[src/rtl/rr_mux_arbiter_pkg.sv]
// Shared types and constants for the round-robin byte arbiter slice.
// Owns the FSM encoding and the channel geometry (8 requesters, 3-bit select, byte data).
package rr_mux_arbiter_pkg;

  localparam int N_REQ  = 8;
  localparam int SEL_W  = 3;
  localparam int DATA_W = 8;

  typedef enum logic {
    IDLE = 1'b0,
    BUSY = 1'b1
  } state_t;

endpackage

[src/rtl/rr_mux_arbiter_if.sv]
// Requester/consumer bundle of the arbiter: request side (req/last/data_in/gnt)
// and the registered valid/ready output side (out_*).
interface rr_mux_arbiter_if
  import rr_mux_arbiter_pkg::*;
();

  logic [N_REQ-1:0]        req;
  logic [N_REQ-1:0]        last;
  logic [N_REQ*DATA_W-1:0] data_in;
  logic [N_REQ-1:0]        gnt;
  logic [SEL_W-1:0]        out_sel;
  logic                    out_valid;
  logic [DATA_W-1:0]       out_data;
  logic                    out_ready;

  // Requesters plus downstream consumer.
  modport master (
    output req, last, data_in, out_ready,
    input  gnt, out_sel, out_valid, out_data
  );

  // The arbiter itself.
  modport slave (
    input  req, last, data_in, out_ready,
    output gnt, out_sel, out_valid, out_data
  );

endinterface

[src/rtl/mux8to1.sv]
// Generic 8:1 byte multiplexer shared across the codebase.
// Purely combinational; Sel picks one of In0..In7.
module mux8to1 (
  input  logic [2:0] Sel,
  input  logic [7:0] In0,
  input  logic [7:0] In1,
  input  logic [7:0] In2,
  input  logic [7:0] In3,
  input  logic [7:0] In4,
  input  logic [7:0] In5,
  input  logic [7:0] In6,
  input  logic [7:0] In7,
  output logic [7:0] Out
);

  always_comb begin
    case (Sel)
      3'd1:    Out = In1;
      3'd2:    Out = In2;
      3'd3:    Out = In3;
      3'd4:    Out = In4;
      3'd5:    Out = In5;
      3'd6:    Out = In6;
      3'd7:    Out = In7;
      default: Out = In0;
    endcase
  end

endmodule

[src/rtl/rr_pick8.sv]
// Rotating-priority picker: returns the first set req bit at or after ptr
// (searching ptr, ptr+1, ... modulo 8) and whether any request is present.
module rr_pick8
  import rr_mux_arbiter_pkg::*;
(
  input  logic [N_REQ-1:0] req,
  input  logic [SEL_W-1:0] ptr,
  output logic [SEL_W-1:0] idx,
  output logic             any
);

  logic [SEL_W-1:0] cand;

  // Walk offsets from farthest to nearest so the nearest hit is written last.
  always_comb begin
    // NOTE: every always_comb output gets a default first so no path can infer a latch.
    idx  = '0;
    cand = '0;
    any  = |req;
    for (int k = N_REQ - 1; k >= 0; k--) begin
      cand = ptr + SEL_W'(k);
      if (req[cand]) idx = cand;
    end
  end

endmodule

[src/rtl/rr_mux_arbiter.sv]
// Round-robin arbiter sharing one registered byte channel among 8 requesters.
// One owner per burst; bursts end on last or after MAX_BEATS beats.
module rr_mux_arbiter
  import rr_mux_arbiter_pkg::*;
#(
  parameter int MAX_BEATS = 16
) (
  input  logic               clk,
  input  logic               rst_n,
  rr_mux_arbiter_if.slave    bus
);

  localparam logic [7:0] LAST_BEAT = 8'(MAX_BEATS - 1);

  state_t            state_q, state_d;
  logic [SEL_W-1:0]  ptr_q, ptr_d;
  logic [SEL_W-1:0]  owner_q, owner_d;
  logic [7:0]        beat_q, beat_d;
  logic              valid_q, valid_d;
  logic [DATA_W-1:0] data_q, data_d;
  logic [N_REQ-1:0]  gnt_d;
  logic              accept;
  logic [SEL_W-1:0]  pick_idx;
  logic              pick_any;
  logic [DATA_W-1:0] mux_out;

  rr_pick8 u_pick (
    .req (bus.req),
    .ptr (ptr_q),
    .idx (pick_idx),
    .any (pick_any)
  );

  // The select is the registered owner, so it never changes inside a burst.
  mux8to1 u_mux (
    .Sel (owner_q),
    .In0 (bus.data_in[ 7: 0]),
    .In1 (bus.data_in[15: 8]),
    .In2 (bus.data_in[23:16]),
    .In3 (bus.data_in[31:24]),
    .In4 (bus.data_in[39:32]),
    .In5 (bus.data_in[47:40]),
    .In6 (bus.data_in[55:48]),
    .In7 (bus.data_in[63:56]),
    .Out (mux_out)
  );

  always_comb begin
    state_d = state_q;
    ptr_d   = ptr_q;
    owner_d = owner_q;
    beat_d  = beat_q;
    valid_d = valid_q && !bus.out_ready;
    data_d  = data_q;
    gnt_d   = '0;
    accept  = 1'b0;

    case (state_q)
      IDLE: begin
        if (pick_any) begin
          owner_d = pick_idx;
          beat_d  = '0;
          state_d = BUSY;
        end
      end
      BUSY: begin
        // A beat moves only if the output register is empty or draining now.
        accept = bus.req[owner_q] && (!valid_q || bus.out_ready);
        if (accept) begin
          gnt_d   = N_REQ'(1) << owner_q;
          data_d  = mux_out;
          valid_d = 1'b1;
          beat_d  = beat_q + 8'd1;
          if (bus.last[owner_q] || (beat_q == LAST_BEAT)) begin
            ptr_d   = owner_q + SEL_W'(1);
            beat_d  = '0;
            state_d = IDLE;
          end
        end
      end
      default: state_d = IDLE;
    endcase
  end

  // NOTE: sequential state uses non-blocking assignments so every register samples pre-edge values.
  always_ff @(posedge clk or negedge rst_n) begin
    if (!rst_n) begin
      state_q <= IDLE;
      ptr_q   <= '0;
      owner_q <= '0;
      beat_q  <= '0;
      valid_q <= 1'b0;
      data_q  <= '0;
    end else begin
      state_q <= state_d;
      ptr_q   <= ptr_d;
      owner_q <= owner_d;
      beat_q  <= beat_d;
      valid_q <= valid_d;
      data_q  <= data_d;
    end
  end

  assign bus.gnt       = gnt_d;
  assign bus.out_sel   = owner_q;
  assign bus.out_valid = valid_q;
  assign bus.out_data  = data_q;

endmodule

[src/flat_wrapper.sv]
// flat-port wrapper written by rule: the top's interface ports become plain ports
module rr_mux_arbiter_flat import rr_mux_arbiter_pkg::*;
#(
  parameter int MAX_BEATS = 16
)
  (clk, rst_n, bus_req, bus_last, bus_data_in, bus_out_ready, bus_gnt, bus_out_sel, bus_out_valid, bus_out_data);
  rr_mux_arbiter_if bus_i ();
  input  logic clk;
  input  logic rst_n;
  input wire logic [$bits(bus_i.req)-1:0] bus_req;
  input wire logic [$bits(bus_i.last)-1:0] bus_last;
  input wire logic [$bits(bus_i.data_in)-1:0] bus_data_in;
  input wire logic [$bits(bus_i.out_ready)-1:0] bus_out_ready;
  output wire logic [$bits(bus_i.gnt)-1:0] bus_gnt;
  output wire logic [$bits(bus_i.out_sel)-1:0] bus_out_sel;
  output wire logic [$bits(bus_i.out_valid)-1:0] bus_out_valid;
  output wire logic [$bits(bus_i.out_data)-1:0] bus_out_data;
  assign bus_i.req = bus_req;
  assign bus_i.last = bus_last;
  assign bus_i.data_in = bus_data_in;
  assign bus_i.out_ready = bus_out_ready;
  assign bus_gnt = bus_i.gnt;
  assign bus_out_sel = bus_i.out_sel;
  assign bus_out_valid = bus_i.out_valid;
  assign bus_out_data = bus_i.out_data;
  rr_mux_arbiter #(.MAX_BEATS(MAX_BEATS)) u_core (.clk(clk), .rst_n(rst_n), .bus(bus_i));
endmodule
[config.mk]
export PLATFORM = asap7
export DESIGN_NAME = rr_mux_arbiter_flat
export DESIGN_NICKNAME = d
export VERILOG_FILES = /design/src/rtl/rr_mux_arbiter_pkg.sv /design/src/rtl/rr_mux_arbiter_if.sv /design/src/rtl/mux8to1.sv /design/src/rtl/rr_pick8.sv /design/src/rtl/rr_mux_arbiter.sv /design/src/flat_wrapper.sv
export SDC_FILE = /design/constraint.sdc
export NUM_CORES = 1
export LEC_CHECK = 0
export BUFFER_PORTS_ARGS = -buffer_cell BUFx2_ASAP7_75t_R
export CORE_ASPECT_RATIO = 0.8
export CORE_MARGIN = 3
export CORE_UTILIZATION = 53
export CORNER = TC
export CTS_CLUSTER_SIZE = 28
export DETAILED_ROUTE_END_ITERATION = 6
export GPL_TIMING_DRIVEN = 0
export PLACE_DENSITY = 0.92
export SETUP_SLACK_MARGIN = 2.0
export SYNTH_ARGS = -nofsm -noshare
export SYNTH_HDL_FRONTEND = slang
export SYNTH_SLANG_ARGS = --single-unit
[constraint.sdc]
# times in ps, capacitances in fF
create_clock -name clk -period 480 [get_ports clk]
set_clock_uncertainty 15 [all_clocks]
set_input_delay 24 -clock clk [delete_from_list [all_inputs] [get_ports clk]]
set_output_delay 24 -clock clk [all_outputs]
set_load 2 [all_outputs]
; Yosys cells after proc, flatten, opt, wreduce, memory -nomap -nowiden
; Cells that the tools add are included.
; Widths: inputs -> output; s select.
[classes]
bitwise_logic = 1
mux = 41
multipliers = 0
div_mod_pow = 0
n_shift = 1
n_eq_ne = 10
order_cmp = 9
n_addsub = 9
n_reduce_logical = 11
[ops]
columns = cell, count
row1 = $pmux 8 s7, 1
row2 = $mux 8, 5
row3 = $lt 3x4->1 const B, 9
row4 = $bmux 1 s3, 10
row5 = $mux 3, 8
row6 = $pmux 8 s2, 1
row7 = $mux 1, 15
row8 = $add 3x3->3 const B, 4
row9 = $eq 3x3->1 const B, 4
row10 = $add 8x1->8 const B, 1
row11 = $eq 8x4->1 const B, 1
row12 = $reduce_or 8->1, 1
row13 = $shl 1x3->8 const A, 1
row14 = $add 3x1->3 const B, 2
row15 = $add 3x2->3 const B, 2
row16 = $eq 3x2->1 const B, 2
row17 = $reduce_and 2->1, 3
row18 = $eq 3x1->1 const B, 1
row19 = $reduce_and 3->1, 1
row20 = $logic_and 1x1->1, 2
row21 = $logic_not 1->1, 2
row22 = $logic_or 1x1->1, 2
row23 = $ne 2x1->1 const B, 1
row24 = $ne 2x2->1 const B, 1
row25 = other kinds (2), 2
[word_totals]
romBits = 0
inputBits = 83
output_inout_bits = 20
register_bits = 24
ramBits = 0
latch_bits = 0
n_memories = 0
word_cells = 88

; Longest topological paths before layout
; Gate-level depths: netlist of the first run.
[logic_depth]
depth_word = 11
ltp_mapped = 10
mapped_depth_nobuf = 8

; Cells and area by module
; From an unflattened synthesis of the first run, not the netlist that was laid out.
[hier_totals]
cells_unflattened = 380
hier_area_um2 = 44.819
[by_module_without_submodules]
columns = module, area_each_um2, cells_per_inst, seq_area_each_um2, instances
row1 = rr_mux_arbiter, 22.322, 170, 9.098, 1
row2 = rr_pick8, 13.399, 117, 0.000, 1
row3 = mux8to1, 9.098, 93, 0.000, 1

; Worst setup path after synthesis of the first run
; OpenSTA, ideal clock, no wires.
[synth_path]
kind = register -> register
startpoint = reg u_core.owner_q[1] (netlist: u_core.bus.out_sel[1])
endpoint = reg u_core.beat_q[2]
path_stages_with_launch = 10
period_less_slack_ps = 352.9
t_arrival_ps = 316.0
setup_time_ps = 21.9
path_buffers = 2
required_ps = 443.1
slack_ps = 127.1
path_cell_list = DFFASRHQNx1 -> BUFx3 -> AND3x1 -> OA31x2 -> OA21x2 -> BUFx2 -> NOR2x1 -> OR4x1 -> OAI21x1 -> AO32x1
[synth_via]
elab_chain_len = 6
word_cells_on_any_way = 11
classes_between = eq/ne: 1 / mux: 7 / reduce/logical: 3
[synth_lines]
columns = item, line
row1 = start: declaration, rr_mux_arbiter.sv:17  ; logic [SEL_W-1:0] owner_q, owner_d;
row2 = start signal: assignment, rr_mux_arbiter.sv:97  ; owner_q <= owner_d;
row3 = $bmux 1 s3, rr_mux_arbiter.sv:74  ; if (bus.last[owner_q] || (beat_q == LAST_BEAT)) begin
row4 = $mux 1 (implied by the code), rr_mux_arbiter.sv:74
row5 = $logic_or 1x1->1, rr_mux_arbiter.sv:74
row6 = $mux 8, rr_mux_arbiter.sv:74
row7 = $mux 8, rr_mux_arbiter.sv:69  ; if (accept) begin
row8 = $pmux 8 s2, rr_mux_arbiter.sv:58  ; case (state_q)
row9 = end signal: assignment, rr_mux_arbiter.sv:98  ; beat_q <= beat_d;
row10 = end: declaration, rr_mux_arbiter.sv:18  ; logic [7:0] beat_q, beat_d;
; Parallel ways exist; a longest one is shown, timed or not. The select of a mux whose other input is x is not followed.
; A chain may end at the register's enable or synchronous reset.

; Worst setup path after layout of the first run
[layout_path]
startpoint = reg u_core.owner_q[0] (netlist: u_core.bus.out_sel[0])
endpoint = out bus_gnt[0]
[layout_via]
elab_chain_len = 5
word_cells_on_any_way = 6
classes_between = shift: 1 / mux: 4 / reduce/logical: 1
[layout_lines]
columns = item, line
row1 = $bmux 1 s3, rr_mux_arbiter.sv:68  ; accept = bus.req[owner_q] && (!valid_q || bus.out_ready);
row2 = $mux 1 (implied by the code), rr_mux_arbiter.sv:68
row3 = $logic_and 1x1->1, rr_mux_arbiter.sv:68
row4 = $mux 8 *, rr_mux_arbiter.sv:69
row5 = $mux 8 *, rr_mux_arbiter.sv:58
row6 = end: declaration, flat_wrapper.sv:14  ; output wire logic [$bits(bus_i.gnt)-1:0] bus_gnt;
; Mark *: on every way between the ends. The rest lies on a longest branch, timed or not. The select of a mux whose other input is x is not followed.

==> results of run 1 <==
per-layer routing:
layer  global-route usage [%]  share of wire (%)  vias up
M7                          0                  0        -
M1                          -                  -     1536
M4                       2.51                 17       51
M2                       17.4                 35     2199
M3                       13.0                 44      443
M5                       2.04                4.9        2
M6                          0                  0        0
placed cells by master (no fill, tap or decap):
master and n:
OR2x2 10, AO21x1 43, AO221x1 2, OA31x2 1
AO22x1 13, OR3x1 14, INVx2 1, OR4x1 7
INVx5 1, OR2x6 1, BUFx12f 2, AND3x2 1
AOI21x1 3, AND3x1 23, BUFx2 130, AND2x2 34
INVx1 31, AO22x2 1, XNOR2x2 2, AOI211x1 1
DFFASRHQNx1 24, BUFx8 1, AO21x2 4, OR5x1 1
AOI221x1 9, NOR2x1 12, TIEHIx1 24, OA211x2 19
AO32x1 14, BUFx3 3, NAND2x1 15, AND4x1 6
AOI22x1 1, OA21x2 23, OAI21x1 9
stage by stage:
| step | instances | power [µW] |
|---|---|---|
| 5_1_grt | 542 | 846 |
| 3_3_place_gp | 530 | 764 |
| 6_report | 542 | 816 |
| 3_5_place_dp | 530 | 775 |
| 4_1_cts | 540 | 809 |
| 2_1_floorplan | 372 | 669 |
final cells by class:
cell class | count | area (µm²) | share of cell area [%]
tie | 24 | 1.05 | 2.04
buffer | 22 | 2.03 | 3.93
tap | 56 | 1.63 | 3.17
sequential | 24 | 9.10 | 17.7
multi-input combinational | 269 | 27.8 | 53.9
inverter | 33 | 1.52 | 2.94
clock buffer | 4 | 0.394 | 0.764
timing repair buffer | 110 | 8.02 | 15.6
flip-flops by register name, indices dropped and copies added (netlist names):
| register | cells |
|---|---|
| u_core.ptr_q | 3 |
| u_core.bus.out_sel | 3 |
| u_core.bus.out_data | 8 |
| u_core.beat_q | 8 |
| u_core.bus.out_valid | 1 |
| u_core.state_q | 1 |
worst max-delay path by stage:
stage / startpoint / end / slack, ps / cells after the start
finish: u_core.bus.out_sel[0] / bus_gnt[0] / 56 / 8
global route: u_core.bus.out_sel[1] / bus_gnt[3] / 46 / 8
CTS: u_core.bus.out_sel[0] / bus_gnt[2] / 60 / 8
detailed placement: u_core.bus.out_sel[1] / u_core.beat_q[2] / 98 / 9
global placement: u_core.bus.out_sel[1] / u_core.beat_q[2] / 102 / 9
floorplan: u_core.bus.out_sel[1] / u_core.beat_q[2] / 127 / 9
kinds of logic after synthesis:
logic type | synth area share (%)
other | 0.108
XOR/XNOR | 0.793
buffers and inverters | 8.76
AO/OA/AOI/OAI | 40.3
flip-flops | 22.5
AND/OR/NAND/NOR | 27.6
power breakdown:
part	leakage (µW)	total (µW)	switching (µW)	internal [µW]
clock network	0.000443	31.1	17.7	13.5
registers	0.00414	120	20.8	99.2
logic	0.0341	665	340	325
total	0.0387	816	378	437
worst min-delay path: stages:
cell and delay, ps:
BUFx2 15, OA211x2 30, AO21x1 19
==> metrics, run 1 <==
outcome=finished, final reports clean; Final Instance Area=51.5 µm²; CP max-delay cell=DFFASRHQNx1; I/O Pins=103; Root Buffer=BUFx2; Worst Hold End=u_core.bus.out_data[6]; post-layout util=70.1%; P per Cell Area=15800 nW/µm²; sequential cell area fraction in the yosys report=22.5%; max_slew headroom=66.7%; Final Hold Viols=0; cell count of the worst hold path=3; ANT nets after route=0; first-pass iteration count of the detailed router=4; Cell variety after synth=34; WL M4=230 µm; post-CTS sizing=0; register bit total from synthesis=24; routed wl M3=600 µm; setup bufs post-CTS=0; Worst EP arrival=385 ps; DR iter-0 viols=115; Worst path most repeated cell=BUFx2; area delta synth->final=27.3%; Max VDD drop=4830 µV; CORE AREA=73.5 µm²; PortBufs=102; CP required=441 ps; Yosys top cell by area=DFFASRHQNx1; Place WS=97.8 ps; CP top delay family=buffers and inverters; pin count of the biggest net entering global routing=25; Mapped Cells=349; CTS clk-pin slew, worst paths=42 ps; Synth Area per Inst=0.116 µm²; Ys Warns=1; final setup margin=56.2 ps; Slew Viols, Final=0; Hold WS=1.12 ps; CTS Sinks=24; clock latency on the worst-skew pair=50 ps; Commonest cells post-synth=AO21x1, AND2x2, INVx1; via/cell ratio=7.81; worst r2r dst=u_core.beat_q[5]; WS Path Type=register to output port; Final period util=88.3%; clock tree from TritonCTS=built; flop-to-flop setup slack=90 ps; Max clock buf depth=2; ant diodes=0; final wirelength=1370 µm; TNS Setup=0 ps; hold_buf cts=6; first-pass GRT wire length=2040 µm; class of the worst hold path=primary input to register; hold_sp=bus_data_in[6]; die area=218 µm²; most common cell in the netlist=AO21x1; largest cells by area after synthesis=DFFASRHQNx1, AO21x1, AND2x2; RSZ-0062 raised after global routing=false; Post-DP Area=50.5 µm²; Layout Nets=570; CP max FO=10; post-synth top area share=22.5%; r2r startpoint=u_core.bus.out_sel[1]; WP buf/inv=4; Worst-Margin Slew=107 ps; Die H=13.8 µm; Initial Utilization=55.1%; CP endpoint kind=output port; CP Launch Type=register; DRC=0; number of global-route vias before repair=3674; total gr overflow=0; reg2reg path depth=9; share of cells above drive strength 1=48.1%; via count=4231; Static Leak=0.0387 µW; cell area after synthesis=40.5 µm²; GR Util All Layers=7.19%; max frequency=2.36 GHz; FILL cells=376; WL per Instance=2.53 µm; # rows=28; Final HPWL DP=1150 µm; CP Cell Sequence=BUFx2 -> OA211x2 -> OA31x2 -> OA21x2 -> BUFx2 -> BUFx2 -> AND2x2 -> BUFx2; predominant post-synthesis flop cell=DFFASRHQNx1; GP Congestion=0.572; total CTS buffers=3; minimum clock period=424 ps; width of the die=15.8 µm; MaxCap Viol Count=0; Setup violations, final=0; CP peak stage delay=75 ps; fraction of registers with async set/reset=100%; H-tree Lvls=1; Routed M2 length=473 µm
(Power assumes the default switching activity.)
==> inputs of run 2 (changes only) <==
Settings changed: CELL_PAD_IN_SITES_DETAIL_PLACEMENT from default to 2, CELL_PAD_IN_SITES_GLOBAL_PLACEMENT from default to 2, CORE_UTILIZATION 53 to 32, PLACE_DENSITY 0.92 to 0.93.
==> metrics, run 2 (synthesis gave the netlist of run 1 again) <==
Static Leak=0.0386 µW (-0.20%); total gr overflow=0 (unchanged); commonest non-fill, non-tap cell in the layout=BUFx2; Max clock buf depth=2 (unchanged); Worst-Margin Slew=112 ps (+5.09 ps); pin count of the biggest net entering global routing=25 (unchanged); Hold WS=1.84 ps (+0.716 ps); Initial Utilization=33.2% (-22 points); CORE AREA=122 µm² (+66%); area delta synth->final=28.3%; first-pass iteration count of the detailed router=4 (unchanged); P per Cell Area=16000 nW/µm² (+0.73%); class of the worst hold path=primary input to register; Max VDD drop=2810 µV (-42%); switching power=392 µW (+3.4%); via count=4118 (-2.7%); via/cell ratio=7.39 (-5.3%); Slew Viols, Final=0 (unchanged); Final HPWL DP=1360 µm (+19%); TNS Setup=0 ps (unchanged); Combinational Power Share=81.4% (about the same); clock latency on the worst-skew pair=55 ps (+4 ps); CP max FO=10 (unchanged); Final period util=90.7% (+2.4 points); post-layout util=42.6% (-27 points); commonest cells after routing, fill and taps aside=BUFx2, AO21x1, AND2x2; CTS Sinks=24 (unchanged); Setup violations, final=0 (unchanged); clock tree from TritonCTS=built; Final Hold Viols=0 (unchanged); Root Buffer=BUFx4; RSZ-0062 raised after global routing=false; minimum clock period=435 ps (+11.7 ps); Seq pwr share=14.8% (about the same); WS Path Type=register to output port; share of cells above drive strength 1=48.0% (-0.11 points); post-CTS sizing=0 (unchanged); MaxCap Viol Count=0 (unchanged); GP Congestion=0.588 (+2.7%); GR Util All Layers=6.24% (-0.95 points); # rows=36 (+29%); I/O Pins=103 (unchanged); clock power share=3.8% (about the same); first-pass GRT wire length=2370 µm (+16%); final total power=828 µW (+1.5%); Worst EP arrival=396 ps (+12 ps); DRC=0 (unchanged); PortBufs=102 (unchanged); width of the die=18.6 µm (+18%); number of global-route vias before repair=4083 (+11%); max_slew headroom=65.1% (-1.6 points); die area=298 µm² (+37%); switching share of power=47.3% (+0.90 points); total CTS buffers=3 (unchanged); CP required=441 ps (about the same); P_int=436 µW (-0.24%); flop-to-flop setup slack=80 ps (-10 ps); ant diodes=0 (unchanged); WL per Instance=2.89 µm (+14%); max frequency=2.30 GHz (-2.7%); ANT nets after route=0 (unchanged); DR iter-0 viols=75 (-35%); final wirelength=1610 µm (+18%); outcome=finished, final reports clean; H-tree Lvls=1 (unchanged); CP endpoint kind=output port; CTS clk-pin slew, worst paths=27 ps (-14 ps); Layout Nets=569 (-0.18%); Die H=16.1 µm (+16%); CP Launch Type=register
run 2: cell types whose count changed in the layout (fill, tap and decap cells not counted):
cell,change
BUFx8,-1
BUFx2,-4
BUFx4,+3
INVx3,+1
run 2: metrics by stage:
step,setup slack [ps],std cells,instance area [µm²]
after floorplan,127,372,41.5
after global placement,93.8,546,51.0
after detailed placement,85.9,546,51.0
after CTS,44.9,557,51.9
after global routing,32.7,557,51.9
final,44.6,557,51.9
run 2: final timing paths:
path | end | cells past startpoint | startpoint
setup / recovery | bus_gnt[3] | 8 | u_core.bus.out_sel[1]
hold / removal | u_core.bus.out_data[7] | 3 | bus_data_in[7]
setup reg to reg | u_core.beat_q[2] | 9 | u_core.bus.out_sel[1]
hold reg to reg | u_core.bus.out_data[2] | 2 | u_core.bus.out_data[2]
max in group asynchronous | u_core.bus.out_data[5] | 4 | rst_n
min in group asynchronous | u_core.bus.out_data[3] | 4 | rst_n
run 2: power by group through the flow:
stage,logic [µW],registers (µW),clock network [µW]
global placement,653,123,0
global route,705,124,33.0
detailed placement,668,123,0
floorplan,550,119,0
finish,674,122,31.4
CTS,673,122,31.2
run 2: routing by layer:
metal	vias to the layer above	track usage, %	wire length [µm]
M2	2207	12.5	556
M5	0	3.16	142
M1	1534	-	-
M7	-	0	0
M6	0	0	0
M4	74	3.58	217
M3	303	11.5	696
run 2: worst max-delay path, cell delays in order (launching register included):
cell and delay (ps):
DFFASRHQNx1 84, INVx1 34, OA211x2 36, OA31x2 36, OA21x2 24, BUFx2 31, BUFx2 41, AND3x1 28
BUFx2 23
run 2: cell type report:
cell class / instances / area, µm²
Buffer: 22 / 2.03
Clock buffer: 3 / 0.306
Clock inverter: 1 / 0.0729
Fill cell: 869 / 69.9
Inverter: 33 / 1.52
Multi-Input combinational cell: 269 / 27.8
Sequential cell: 24 / 9.10
Tap cell: 72 / 2.10
Tie cell: 24 / 1.05
Timing Repair Buffer: 109 / 7.95
run 2: repair_timing:
action                    4_1_cts  5_1_grt
hold endpoints to repair       26        0
setup buffers                   0        0
hold buffers                    7        0
==> inputs of run 3 (changes only) <==
--- a/config.mk
+++ b/config.mk
@@ -9,5 +9,5 @@
 export CELL_PAD_IN_SITES_DETAIL_PLACEMENT = 2
 export CELL_PAD_IN_SITES_GLOBAL_PLACEMENT = 2
-export CORE_ASPECT_RATIO = 0.8
+export CORE_ASPECT_RATIO = 2
 export CORE_MARGIN = 3
 export CORE_UTILIZATION = 32
@@ -18,4 +18,5 @@
 export PLACE_DENSITY = 0.93
 export SETUP_SLACK_MARGIN = 2.0
+export SKIP_CTS_REPAIR_TIMING = 1
 export SYNTH_ARGS = -nofsm -noshare
 export SYNTH_HDL_FRONTEND = slang
==> constraint.sdc (replaced) <==
# times in ps, capacitances in fF
create_clock -name clk -period 480 [get_ports clk]
set_clock_uncertainty 15 [all_clocks]
set_input_delay 48 -clock clk [delete_from_list [all_inputs] [get_ports clk]]
set_output_delay 48 -clock clk [all_outputs]
set_load 2 [all_outputs]
==> metrics, run 3 (synthesis gave the netlist of run 1 again) <==
CP Launch Type=register; GP Congestion=0.580 (-1.3%); ant diodes=0 (unchanged); clock tree from TritonCTS=built; CP endpoint kind=output port; total CTS buffers=3 (unchanged); commonest non-fill, non-tap cell in the layout=BUFx2; class of the worst hold path=primary input to async pin; number of global-route vias before repair=4105 (+0.54%); CP max FO=10 (unchanged); pin count of the biggest net entering global routing=25 (unchanged); Initial Utilization=32.8% (-0.46 points); width of the die=14.0 µm (-25%); Place WS=87.9 ps (+1.96 ps); ANT nets after route=0 (unchanged); area delta synth->final=30.7%; CP max-delay cell=DFFASRHQNx1; WS Path Type=register to output port; final wirelength=1650 µm (+2.6%); Worst EP arrival=394 ps (-3 ps); Root Buffer=BUFx4; GR Util All Layers=6.25% (about the same); die area=306 µm² (+2.5%); Layout Nets=565 (-0.70%); commonest cells after routing, fill and taps aside=BUFx2, AO21x1, AND2x2; DR iter-0 viols=79 (+5.3%); Routed M2 length=491 µm (-12%); WL per Instance=2.77 µm (-4.3%); final total power=826 µW (-0.21%); max frequency=2.19 GHz (-4.6%); Final Hold Viols=0 (unchanged); clock latency on the worst-skew pair=55 ps (about the same); I/O Pins=103 (unchanged); outcome=finished, final reports clean; Static Leak=0.0383 µW (-0.71%); # rows=58 (+61%); FILL cells=901 (+3.7%); CP required=417 ps (-24 ps); Slew Viols, Final=0 (unchanged); Critical Path Source=u_core.bus.out_sel[1]; Final period util=95.1% (+4.4 points); RSZ-0062 raised after global routing=false; r2r startpoint=u_core.ptr_q[0]; post-layout util=42.8% (+0.22 points); DRC=0 (unchanged); TNS Setup=0 ps (unchanged); P per Cell Area=15600 nW/µm² (-2.1%); Reg area=9.10 µm² (unchanged); Worst path most repeated cell=BUFx2; Hold WS=4.45 ps (+2.61 ps); via count=4011 (-2.6%); CTS clk-pin slew, worst paths=27 ps (about the same); routed wl M3=862 µm (+24%); via/cell ratio=6.72 (-9.1%); WL M4=171 µm (-21%); share of cells above drive strength 1=47.6% (-0.43 points); CTS Sinks=24 (unchanged); PortBufs=102 (unchanged); first-pass GRT wire length=2380 µm (+0.80%); H-tree Lvls=1 (unchanged); total gr overflow=0 (unchanged); Final HPWL DP=1450 µm (+6.4%); Die H=21.9 µm (+36%); area of the multi-input gates=27.8 µm² (unchanged); MaxCap Viol Count=0 (unchanged); max_slew headroom=63.9% (-1.2 points); final setup margin=23.3 ps (-21.2 ps); CP peak stage delay=79 ps (-5 ps); first-pass iteration count of the detailed router=4 (unchanged); minimum clock period=457 ps (+21.2 ps); CORE AREA=123 µm² (+1.4%); Setup violations, final=0 (unchanged); CP Cell Sequence=INVx1 -> OA211x2 -> OA31x2 -> OA21x2 -> BUFx2 -> BUFx2 -> AND3x1 -> BUFx2; Max VDD drop=2640 µV (-6.1%); Worst-Margin Slew=115 ps (+3.72 ps); Max clock buf depth=2 (unchanged)
[run 3: cell count changes in the layout (fill, tap and decap cells not counted), sizes merged]
cell	previous run	this run
BUF	134	130
[run 3: final cells by class]
| class | count | area share (%) |
|---|---|---|
| clock buffer | 3 | 0.579 |
| tie | 24 | 1.99 |
| multi-input combinational | 269 | 52.5 |
| sequential | 24 | 17.2 |
| inverter | 33 | 2.87 |
| buffer | 22 | 3.83 |
| timing repair buffer | 105 | 14.5 |
| clock inverter | 1 | 0.138 |
| tap | 116 | 6.40 |
[run 3: path summary, 6_finish.rpt]
| path | end | cells past startpoint | slack [ps] |
|---|---|---|---|
| setup / recovery | bus_gnt[3] | 8 | 23 |
| hold / removal | u_core.beat_q[0] | 2 | 4 |
| setup reg to reg | u_core.bus.out_sel[0] | 9 | 87 |
| hold reg to reg | u_core.bus.out_valid | 1 | 48 |
| max in group asynchronous | u_core.bus.out_data[5] | 2 | 414 |
| min in group clk | u_core.bus.out_valid | 4 | 17 |
[run 3: critical path: cells and delay by family (launching register included)]
| family | cells | cell delay, ps |
|---|---|---|
| AO/OA/AOI/OAI | 3 | 97 |
| buffers and inverters | 4 | 129 |
| AND/OR/NAND/NOR | 1 | 30 |
| flip-flops | 1 | 79 |
[run 3: per-stage QoR]
step	std cells	cell area [µm²]
6_report	597	52.9
3_3_place_gp	590	52.3
5_1_grt	597	52.9
2_1_floorplan	372	41.5
4_1_cts	594	52.7
3_5_place_dp	590	52.3
[run 3: routing by layer]
metal | vias up | GRT usage [%] | share of wire [%]
M7 | - | 0 | 0
M6 | 0 | 0 | 0
M5 | 2 | 3.32 | 7.7
M4 | 70 | 2.59 | 10
M3 | 208 | 14.2 | 52
M2 | 2205 | 10.1 | 30
M1 | 1526 | - | -
[run 3: power by group]
| part | leakage [µW] | switching (µW) | internal [µW] |
|---|---|---|---|
| registers | 0.00414 | 21.7 | 99.6 |
| logic | 0.0338 | 351 | 323 |
| clock network | 0.000435 | 19.0 | 12.3 |
| total | 0.0383 | 392 | 435 |
